$ cat config.mk
export PLATFORM = asap7
export DESIGN_NAME = tnn_feature_packer
export DESIGN_NICKNAME = d
export VERILOG_FILES = /design/src/rtl/tnn_feature_packer.sv
export SDC_FILE = /design/constraint.sdc
export NUM_CORES = 1
export LEC_CHECK = 0
export ABC_AREA = 1
export BUFFER_PORTS_ARGS = -buffer_cell BUFx2_ASAP7_75t_R
export CORE_ASPECT_RATIO = 1.75
export CORE_MARGIN = 1.5
export CORE_UTILIZATION = 34
export CORNER = TC
export CTS_CLUSTER_SIZE = 10
export DETAILED_ROUTE_END_ITERATION = 8
export HOLD_SLACK_MARGIN = 5.0
export PLACE_DENSITY = 0.55
export SYNTH_ARGS = -nofsm -noshare
export SYNTH_HDL_FRONTEND = slang
export SYNTH_SLANG_ARGS = --single-unit
export TNS_END_PERCENT = 30
$ cat constraint.sdc
# times in ps, capacitances in fF
create_clock -name clk -period 300 [get_ports clk]
set_clock_uncertainty 10 [all_clocks]
set_input_delay 60 -clock clk [delete_from_list [all_inputs] [get_ports clk]]
set_output_delay 60 -clock clk [all_outputs]
set_load 3 [all_outputs]
$ cat src/rtl/tnn_feature_packer.sv
// Quantizes raw features to 3 bits and packs five per bundle for the ternary
// neuron comparators, with a registered, double-buffered valid/ready output.
module tnn_feature_packer #(
  parameter int FEAT_W = 10,
  parameter int SHIFT  = 5,
  parameter int CNT_W  = 16
) (
  input  logic              clk,
  input  logic              rst,
  input  logic              in_valid,
  output logic              in_ready,
  input  logic [FEAT_W-1:0] in_data,
  input  logic              in_last,
  output logic              out_valid,
  input  logic              out_ready,
  output logic [2:0]        out_a,
  output logic [2:0]        out_b,
  output logic [2:0]        out_c,
  output logic [2:0]        out_d,
  output logic [2:0]        out_e,
  output logic              len_err,
  output logic [CNT_W-1:0]  bundle_cnt,
  output logic [CNT_W-1:0]  err_cnt
);

  typedef enum logic [1:0] {
    COLLECT = 2'd0,
    HOLD    = 2'd1,
    DISCARD = 2'd2
  } state_e;

  localparam logic [FEAT_W-1:0] QMAX    = FEAT_W'(7);
  localparam logic [CNT_W-1:0]  CNT_ONE = CNT_W'(1);

  state_e           state_q;
  logic [2:0]       idx_q;
  logic [4:0][2:0]  coll_q;
  logic [4:0][2:0]  out_q;
  logic             pend_q;
  logic             out_valid_q;
  logic             len_err_q;
  logic [CNT_W-1:0] bundle_cnt_q;
  logic [CNT_W-1:0] err_cnt_q;

  logic [FEAT_W-1:0] shifted;
  logic [2:0]        q;
  logic              accept;
  logic              out_fire;
  logic              out_free;

  assign shifted  = in_data >> SHIFT;
  assign q        = (shifted > QMAX) ? 3'd7 : shifted[2:0];
  assign in_ready = (state_q != HOLD);
  assign accept   = in_valid & in_ready;
  assign out_fire = out_valid_q & out_ready;
  assign out_free = ~out_valid_q | out_ready;

  // A handshake clears out_valid unless a new bundle is loaded on the same edge,
  // which is what keeps back-to-back bundles free of bubbles.
  always_ff @(posedge clk or posedge rst) begin
    if (rst) begin
      state_q      <= COLLECT;
      idx_q        <= 3'd0;
      coll_q       <= '0;
      pend_q       <= 1'b0;
      out_valid_q  <= 1'b0;
      out_q        <= '0;
      len_err_q    <= 1'b0;
      bundle_cnt_q <= '0;
      err_cnt_q    <= '0;
    end else begin
      len_err_q <= 1'b0;
      if (out_fire) begin
        bundle_cnt_q <= bundle_cnt_q + CNT_ONE;
        out_valid_q  <= 1'b0;
      end
      case (state_q)
        COLLECT: begin
          if (accept) begin
            if (idx_q != 3'd4) begin
              if (in_last) begin
                idx_q     <= 3'd0;
                len_err_q <= 1'b1;
                err_cnt_q <= err_cnt_q + CNT_ONE;
              end else begin
                coll_q[idx_q[1:0]] <= q;
                idx_q              <= idx_q + 3'd1;
              end
            end else begin
              idx_q <= 3'd0;
              if (out_free) begin
                out_q       <= {q, coll_q[3:0]};
                out_valid_q <= 1'b1;
                state_q     <= in_last ? COLLECT : DISCARD;
              end else begin
                coll_q[4] <= q;
                pend_q    <= ~in_last;
                state_q   <= HOLD;
              end
              // A sample still running after its fifth feature is too long.
              if (!in_last) begin
                len_err_q <= 1'b1;
                err_cnt_q <= err_cnt_q + CNT_ONE;
              end
            end
          end
        end
        HOLD: begin
          if (out_fire) begin
            out_q       <= coll_q;
            out_valid_q <= 1'b1;
            state_q     <= pend_q ? DISCARD : COLLECT;
            pend_q      <= 1'b0;
          end
        end
        DISCARD: begin
          if (accept && in_last) begin
            state_q <= COLLECT;
            idx_q   <= 3'd0;
          end
        end
        default: state_q <= COLLECT;
      endcase
    end
  end

  assign out_valid  = out_valid_q;
  assign out_a      = out_q[0];
  assign out_b      = out_q[1];
  assign out_c      = out_q[2];
  assign out_d      = out_q[3];
  assign out_e      = out_q[4];
  assign len_err    = len_err_q;
  assign bundle_cnt = bundle_cnt_q;
  assign err_cnt    = err_cnt_q;

endmodule

==> flow_summary_export.csv, run 1 <==
group,metric,value,unit
worst_setup_path,cp-start-kind,"register",
worst_setup_path,worst_ep_arrival_time,323,ps
clocking,tritoncts,"built",
floorplan,die_h,20.4,µm
floorplan,io_pins,65,
timing,slew_headroom,74.8,%
drt,wirelength,1090,µm
grt,grt_pass1_vias,3722,
clocking,root_buffer,"BUFx4",
worst_setup_path,worstSetupPathType,"reg2reg",
floorplan,core,168,µm²
hold_path,hp-class,"in2async",
power_and_ir_drop,p_leak,49.4,nW
power_and_ir_drop,p_clk_share,17.2,%
grt,grt_overflow,0,
finish,num-nets-final,595,
worst_setup_path,slowest_stage,"DFFASRHQNx1",
clocking,clk-insertion-delay-late,64,ps
worst_setup_path,critPathRequiredTime,335,ps
logic_synthesis,synth_top_cells_by_area,"DFFASRHQNx1 (45%), NOR2x1 (11%), NAND2x1 (7.2%)",
run_status,run_status,"finished clean",
logic_synthesis,synth_area,58.6,µm²
clocking,htree_levels,3,
logic_synthesis,avgSynthCellArea,0.136,µm²
logic_synthesis,synth.most_common_cell,"INVx1",
placement,dp_hpwl,863,µm
worst_setup_path,crit_top_cell,"BUFx3",
drt,wl_m4,58,µm
finish,num-fill-cells,930,
grt,grt_max_degree,31,
worst_setup_path,critPathCaptureType,"register",
floorplan,rows,63,
drt,dr.pass1.iters,3,
worst_setup_path,crit_family,"buffers and inverters",
floorplan,die_w,12.9,µm
drt,antenna_left,0,
logic_synthesis,netlist_instances,430,
drt,wl_m3,593,µm
power_and_ir_drop,internal_power,0.000677,W
logic_synthesis,synth_top_area_share,45.3,%
floorplan,dieArea,263,µm²
power_and_ir_drop,p_total,0.00114,W
floorplan,start_util,34.9,%
drt,drtIter0Drc,68,
clocking,path_clk_slew,23,ps
timing,worst_pin_slew,80.7,ps
drt,drc_errors,0,
logic_synthesis,synth_area_leader_cell,"DFFASRHQNx1",
power_and_ir_drop,power_frac_comb,43.9,%
timing,final_max_slew_viol_count,0,
worst_setup_path,crit_buf_inv,2,
finish,antenna_cells,0,
timing,setup_viol,0,
finish,area.growth.synth_to_final,23.4,%
timing,hold_violations,0,
grt,grt_first_pass_wirelength,1810,µm
timing,final.setup.tns,0,ps
logic_synthesis,synth-seq-cells,70,
placement,gp_congestion,0.513,
logic_synthesis,synth_cell_types,28,
timing,grt_setup_unrepaired,"false",
clocking,numCtsBuffers,9,
drt,via_count,3746,
logic_synthesis,seq_area_frac_synth,45.3,%
power_and_ir_drop,p_switching,0.000463,W
power_and_ir_drop,switching_share,40.6,%
drt,viasPerCell,5.27,
logic_synthesis,synthArstFlopShare,100,%
worst_setup_path,timing.critical_path.cells,"BUFx3, NAND2x2, NOR2x1, OAI21x1, BUFx3, NOR2x2, XOR2x1",
clocking,clock-sinks,70,
drt,drt-m2-wl,404,µm
finish,drive_above_1_share,24.8,%
worst_setup_path,cp_max_fo,6,
timing,max_freq,3470,MHz
timing,period_share,96.0,%
grt,grt_use_total,5.35,%
power_and_ir_drop,ir_drop,4.37,mV
clocking,max-clock-path-buffers,2,
logic_synthesis,synth_common_cells,"INVx1 (80), NOR2x1 (75), DFFASRHQNx1 (70)",
logic_synthesis,ys_warn_count,1,
power_and_ir_drop,p_per_area,15800,nW/µm²
timing,period_needed,288,ps
logic_synthesis,synth-main-ff-cell,"DFFASRHQNx1",
job,drv_cap,0,
drt,wl_per_cell,1.53,µm
worst_setup_path,max_stage_delay,66,ps
power_and_ir_drop,seqPwrFrac,38.9,%
placement,io_buffers,59,
-- state kept, by name, indices dropped and copies added (netlist names) --
register / flops
out_c: 3
state_q: 2
out_d: 3
len_err: 1
coll_q: 15
err_cnt: 16
out_e: 3
pend_q: 1
out_a: 3
out_b: 3
out_valid: 1
idx_q: 3
bundle_cnt: 16
-- power groups by stage --
stage	Combinational, W	Clock [W]	Sequential [W]
floorplan	0.000395	0	0.000448
global placement	0.000494	0	0.000455
detailed placement	0.000497	0	0.000455
CTS	0.000504	0.000200	0.000445
global route	0.000530	0.000210	0.000451
finish	0.000500	0.000196	0.000444
-- what timing repair did --
action | in CTS | in global routing
setup endpoints to repair | 1 | 6
pin swaps | 0 | 0
hold endpoints to repair | 9 | 0
hold buffers | 1 | 0
setup buffers | 4 | 1
gates resized for setup | 1 | 1
-- logic make-up (layout without fill, tap and decap cells) --
kind of cell,Yosys count,after routing,share of synthesized area (%)
AOI/OAI and AO/OA,69,69,12.4
other,1,70,0.0746
xor gates and xnor gates,20,20,5.62
and+or+nand+nor,178,178,28.8
DFF,70,70,45.3
buffers and inverters,92,178,7.93
-- stage by stage --
stage / hold slack, ps / cell area (µm²) / std cells / worst slack [ps] / util [%]
6_report: 8.85 / 72.4 / 711 / 12.1 / 43.0
5_1_grt: 7.55 / 72.4 / 711 / 0.885 / 43.0
4_1_cts: 8.01 / 72.3 / 710 / 8.94 / 43.0
3_5_place_dp: 48.0 / 70.0 / 689 / 3.36 / 41.7
3_3_place_gp: 47.6 / 70.0 / 689 / 7.32 / 41.7
2_1_floorplan: 46.0 / 61.7 / 499 / 13.2 / -
-- worst min-delay path: cells and delay by family --
family / cells / cell delay, ps
buffers and inverters: 3 / 56
-- placed cells by master, fill, tap and decap left out, types with 2 or more instances in the layout --
cell,instances
AND2x2,10
AND3x1,13
AO21x1,28
AOI21x1,24
BUFx10,2
BUFx2,62
BUFx3,18
BUFx4,9
BUFx8,2
DFFASRHQNx1,70
INVx1,77
INVx2,4
INVx3,3
NAND2x1,48
NAND2x2,3
NAND3x1,4
NOR2x1,75
NOR2x2,8
NOR3x1,5
OA21x2,6
OAI21x1,6
OR3x1,12
TIEHIx1,70
XOR2x1,6
XOR2x2,13
-- per-layer routing --
metal | global-route usage [%] | part of all wire (%)
M2 | 10.7 | 37
M3 | 11.6 | 55
M4 | 1.90 | 5.3
M5 | 1.85 | 2.9
M6 | 0 | 0
M7 | 0 | 0
-- final timing paths --
path / slack [ps] / cells past startpoint / start / to
worst max-delay path: 12 / 7 / state_q[0]$_DFFE_PP0P_ / err_cnt[7]$_DFFE_PP0P_
worst min-delay path: 9 / 3 / rst / err_cnt[1]$_DFFE_PP0P_
worst max register to register: 12 / 7 / state_q[0]$_DFFE_PP0P_ / err_cnt[7]$_DFFE_PP0P_
worst min register to register: 45 / 1 / coll_q[0]$_DFFE_PP0P_ / out_a[0]$_DFFE_PP0P_
max in group asynchronous: 188 / 4 / rst / coll_q[11]$_DFFE_PP0P_
min in group clk: 20 / 3 / in_valid / state_q[1]$_DFFE_PP0P_
-- area by class of cell --
cell class / count / area [µm²] / share of cell area [%]
multi-input combinational: 267 / 27.4 / 37.9
tie: 70 / 3.06 / 4.23
inverter: 83 / 3.75 / 5.18
clock inverter: 2 / 0.160 / 0.222
clock buffer: 14 / 1.62 / 2.24
tap: 126 / 3.67 / 5.08
timing repair buffer: 79 / 6.15 / 8.50
sequential: 70 / 26.5 / 36.7
No activity file was read; power rests on OpenSTA's default activity.
==> inputs of run 2 (changes only) <==
==> constraint.sdc (replaced) <==
# times in ps, capacitances in fF
create_clock -name clk -period 300 [get_ports clk]
set_clock_uncertainty 10 [all_clocks]
set_input_delay 30 -clock clk [delete_from_list [all_inputs] [get_ports clk]]
set_output_delay 30 -clock clk [all_outputs]
set_load 3 [all_outputs]
==> flow_summary_export.csv, run 2 (synthesis gave the netlist of run 1 again) <==
group,metric,value,unit
run_status,run_status,"finished clean",
finish,ff_latch_area,26.5,µm²
power_and_ir_drop,internal_power,0.000660,W
placement,io_buffers,59,
clocking,clock-sinks,70,
timing,hold_violations,0,
placement,dp_hpwl,872,µm
clocking,max-clock-path-buffers,2,
grt,grt_overflow,0,
finish,antenna_cells,0,
clocking,path_clk_slew,23,ps
power_and_ir_drop,p_clk_share,15.7,%
worst_setup_path,worst_ep_arrival_time,327,ps
timing,period_needed,293,ps
finish,area.growth.synth_to_final,23.8,%
worst_setup_path,worstSetupPathType,"reg2reg",
placement,dp_cells,687,
timing,final_max_slew_viol_count,0,
drt,drc_errors,0,
grt,grt_pass1_vias,3745,
grt,grt_use_total,5.30,%
power_and_ir_drop,ir_drop,4.44,mV
worst_setup_path,max_stage_delay,88,ps
power_and_ir_drop,seqPwrFrac,39.5,%
finish,multi_input_area,27.4,µm²
clocking,root_buffer,"BUFx4",
drt,antenna_left,0,
timing,fin_ws,7.21,ps
floorplan,die_h,20.4,µm
timing,holdWs,8.23,ps
worst_setup_path,timing.critical_path.cells,"INVx1, OA21x2, OAI21x1, NOR2x1, BUFx10, NOR2x1, AOI21x1",
drt,dr.pass1.iters,3,
drt,wirelength,1090,µm
floorplan,core,168,µm²
clocking,clk-insertion-delay-late,63,ps
power_and_ir_drop,p_switching,0.000463,W
finish,final_util,43.2,%
worst_setup_path,crit_buf_inv,2,
timing,setup_viol,0,
floorplan,start_util,34.9,%
clocking,tritoncts,"built",
finish,layout_common_cells,"INVx1 (76), NOR2x1 (75), DFFASRHQNx1 (70), TIEHIx1 (70), BUFx2 (68)",
worst_setup_path,cp-start-kind,"register",
placement,place_ws,-2.71,ps
timing,slew_headroom,58.5,%
worst_setup_path,crit_top_cell,"NOR2x1",
timing,grt_setup_unrepaired,"true",
floorplan,io_pins,65,
drt,drtIter0Drc,20,
finish,num-fill-cells,915,
grt,grt_first_pass_wirelength,1810,µm
grt,grt_max_degree,31,
clocking,numCtsBuffers,9,
hold_path,hp-class,"in2reg",
floorplan,dieArea,263,µm²
drt,via_count,3768,
drt,wl_per_cell,1.52,µm
clocking,htree_levels,3,
drt,viasPerCell,5.26,
finish,final_cells,716,
worst_setup_path,critPathRequiredTime,334,ps
worst_setup_path,crit_family,"flip-flops",
power_and_ir_drop,switching_share,41.2,%
floorplan,rows,63,
power_and_ir_drop,p_per_area,15500,nW/µm²
floorplan,die_w,12.9,µm
power_and_ir_drop,p_leak,49.7,nW
job,drv_cap,0,
timing,period_share,97.6,%
power_and_ir_drop,power_frac_comb,44.8,%
timing,max_freq,3420,MHz
worst_setup_path,slowest_stage,"DFFASRHQNx1",
finish,drive_above_1_share,25.6,%
finish,final_common_cell,"INVx1",
worst_setup_path,critPathCaptureType,"register",
finish,num-nets-final,600,
worst_setup_path,cp_max_fo,30,
placement,gp_congestion,0.520,
timing,worst_pin_slew,133,ps
power_and_ir_drop,p_total,0.00112,W
run 2: repair_timing:
action / in CTS / in global routing
cloned: 0 / 0
endpoints found under the hold margin: 31 / 0
pin swaps: 0 / 2
endpoints found under the setup margin: 4 / 38
setup buffers: 0 / 6
resized for setup: 2 / 4
hold buffers: 7 / 0
run 2: power by group through the flow:
stage | clock network, W | logic [W] | registers, W
4_1_cts | 0.000181 | 0.000504 | 0.000448
3_5_place_dp | 0 | 0.000497 | 0.000455
3_3_place_gp | 0 | 0.000494 | 0.000454
6_report | 0.000176 | 0.000503 | 0.000444
2_1_floorplan | 0 | 0.000395 | 0.000448
5_1_grt | 0.000189 | 0.000535 | 0.000451
run 2: metrics by stage:
step / cell area [µm²] / TNS [ps]
5_1_grt: 72.6 / -39.2
6_report: 72.6 / 0
4_1_cts: 72.0 / 0
3_3_place_gp: 69.9 / 0
3_5_place_dp: 69.9 / -9.96
2_1_floorplan: 61.7 / 0
run 2: worst reg2reg max path, stage by stage (launching register included):
cell and delay [ps]:
DFFASRHQNx1 88, INVx1 34, OA21x2 34, OAI21x1 14, NOR2x1 14, BUFx10 32
NOR2x1 33, AOI21x1 15
run 2: per-layer routing:
metal  wire length (µm)  GRT usage, %
M7                    0             0
M6                    0             0
M5                   39          1.98
M4                   56          1.55
M3                  596          11.8
M2                  396          10.3
run 2: area by class of cell:
class / count / share of cell area (%)
Sequential cell: 70 / 36.5
Tap cell: 126 / 5.06
Tie cell: 70 / 4.22
Clock buffer: 13 / 1.81
Inverter: 83 / 5.20
Multi-Input combinational cell: 267 / 37.8
Clock inverter: 3 / 0.321
Timing Repair Buffer: 84 / 9.10
run 2: final timing paths:
path / cells past startpoint / startpoint / end / slack (ps)
worst max-delay path: 7 / state_q[0]$_DFFE_PP0P_ / out_d[2]$_DFFE_PP0P_ / 7
worst max register to register: 7 / state_q[0]$_DFFE_PP0P_ / out_d[2]$_DFFE_PP0P_ / 7
max in group asynchronous: 5 / rst / err_cnt[3]$_DFFE_PP0P_ / 177
worst min-delay path: 4 / in_last / state_q[1]$_DFFE_PP0P_ / 8
min in group asynchronous: 4 / rst / out_valid$_DFF_PP0_ / 15
worst min register to register: 1 / coll_q[8]$_DFFE_PP0P_ / out_c[2]$_DFFE_PP0P_ / 45
==> inputs of run 3 (changes only) <==
Settings changed: SETUP_SLACK_MARGIN from default to 40.0.
Clock period 300 ps to 290 ps, I/O delays scaled along.
==> flow_summary_export.csv, run 3 (synthesis gave the netlist of run 1 again) <==
group,metric,value,unit
run_status,run_status,"finished clean",
finish,area.growth.synth_to_final,31.1,%
clocking,max-clock-path-buffers,2,
grt,grt_max_degree,34,
floorplan,io_pins,65,
power_and_ir_drop,switching_share,40.2,%
power_and_ir_drop,power_frac_comb,47.6,%
power_and_ir_drop,p_per_area,16300,nW/µm²
hold_path,hp-class,"in2async",
floorplan,die_w,12.9,µm
power_and_ir_drop,p_total,0.00126,W
finish,antenna_cells,0,
timing,period_share,93.7,%
grt,grt_use_total,5.45,%
timing,hold_violations,0,
timing,worst_pin_slew,99.3,ps
power_and_ir_drop,p_leak,57.5,nW
grt,grtUsagem2,10.4,%
floorplan,dieArea,263,µm²
grt,grt_pass1_vias,3861,
clocking,clock-sinks,70,
drt,viasPerCell,5.22,
drt,antenna_left,0,
grt,use_m4,1.52,%
drt,wirelength,1130,µm
placement,dp_hpwl,872,µm
drt,drc_errors,0,
timing,period_needed,272,ps
timing,slew_headroom,69.0,%
power_and_ir_drop,seqPwrFrac,36.3,%
timing,final.setup.tns,0,ps
finish,layout_common_cells,"INVx1 (73), DFFASRHQNx1 (70), TIEHIx1 (70)",
worst_setup_path,timing.critical_path.cells,"BUFx3, NAND2x2, BUFx6f, OAI21x1, NOR2x2, BUFx6f, NOR2x1, AOI21x1",
power_and_ir_drop,internal_power,0.000751,W
timing,final_max_slew_viol_count,0,
drt,dr.pass1.iters,3,
finish,final_common_cell,"INVx1",
timing,setup_viol,0,
power_and_ir_drop,ir_drop,5.30,mV
drt,wl_per_cell,1.52,µm
grt,grt_use_m3,12.4,%
worst_setup_path,crit_top_cell,"BUFx6f",
floorplan,core,168,µm²
clocking,root_buffer,"BUFx4",
drt,via_count,3892,
timing,grt_setup_unrepaired,"true",
finish,num-nets-final,630,
worst_setup_path,critPathCaptureType,"register",
timing,max_freq,3680,MHz
floorplan,start_util,34.9,%
job,drv_cap,0,
grt,grt_overflow,0,
floorplan,die_h,20.4,µm
clocking,clk-insertion-delay-late,64,ps
worst_setup_path,cp_max_fo,8,
clocking,htree_levels,3,
grt,grt_most_used_layer,"M3",
worst_setup_path,critPathRequiredTime,325,ps
placement,io_buffers,59,
worst_setup_path,max_stage_delay,73,ps
worst_setup_path,worstSetupPathType,"reg2reg",
power_and_ir_drop,p_clk_share,16.2,%
power_and_ir_drop,p_switching,0.000505,W
floorplan,rows,63,
clocking,numCtsBuffers,9,
grt,grt_first_pass_wirelength,1840,µm
worst_setup_path,worst_ep_arrival_time,307,ps
clocking,path_clk_slew,24,ps
worst_setup_path,slowest_stage,"DFFASRHQNx1",
worst_setup_path,crit_buf_inv,3,
placement,gp_congestion,0.533,
clocking,tritoncts,"built",
finish,drive_above_1_share,31.8,%
worst_setup_path,cp-start-kind,"register",
drt,drtIter0Drc,65,
worst_setup_path,crit_family,"buffers and inverters",
[run 3: repair_timing]
item / CTS / global route
setup endpoints to repair: 47 / 59
pin swaps: 4 / 7
hold endpoints to repair: 24 / 1
cloned: 1 / 1
hold buffers: 7 / 1
resized for setup: 21 / 13
setup buffers: 13 / 13
[run 3: worst min-delay path: cells and delay by family]
family | cells | cell delay (ps)
buf+inv | 4 | 87
[run 3: worst paths after layout]
kind	depth (start not counted)	from	slack (ps)	to
worst max-delay path	8	state_q[1]$_DFFE_PP0P_	18	out_e[1]$_DFFE_PP0P_
worst min-delay path	4	rst	7	out_valid$_DFF_PP0_
worst max register to register	8	state_q[1]$_DFFE_PP0P_	18	out_e[1]$_DFFE_PP0P_
worst min register to register	1	coll_q[7]$_DFFE_PP0P_	45	out_c[1]$_DFFE_PP0P_
max in group asynchronous	5	rst	175	coll_q[6]$_DFFE_PP0P_
min in group clk	4	out_ready	10	state_q[0]$_DFFE_PP0P_
[run 3: power by group through the flow]
stage / clock [W] / sequential (W) / combinational, W
final: 0.000203 / 0.000456 / 0.000597
after global routing: 0.000216 / 0.000463 / 0.000631
after CTS: 0.000207 / 0.000458 / 0.000582
after detailed placement: 0 / 0.000468 / 0.000529
after global placement: 0 / 0.000467 / 0.000526
after floorplan: 0 / 0.000464 / 0.000409
[run 3: layer usage]
metal	share of wire (%)	up-vias	wire (µm)
M6	0	0	0
M1	-	1598	-
M3	57	116	648
M2	35	2139	393
M7	0	-	0
M4	4.5	39	51
M5	3.3	0	37
[run 3: metrics by stage]
step	hold WS [ps]	setup WS [ps]	std cells	util (%)	cell area, µm²
final	7.05	18.4	746	45.7	76.9
after floorplan	31.7	7.21	499	-	61.7
after CTS	5.04	19.0	731	44.5	74.9
after global routing	6.48	9.30	746	45.7	76.9
after detailed placement	45.7	8.86	694	42.0	70.6
after global placement	44.6	9.88	694	42.0	70.6
[run 3: final cells by class]
class | count | area (µm²)
clock buffer | 14 | 1.62
fill | 897 | 91.2
inverter | 83 | 3.85
tap | 126 | 3.67
clock inverter | 2 | 0.160
timing repair buffer | 114 | 9.71
multi-input combinational | 267 | 28.2
sequential | 70 | 26.5
tie | 70 | 3.06
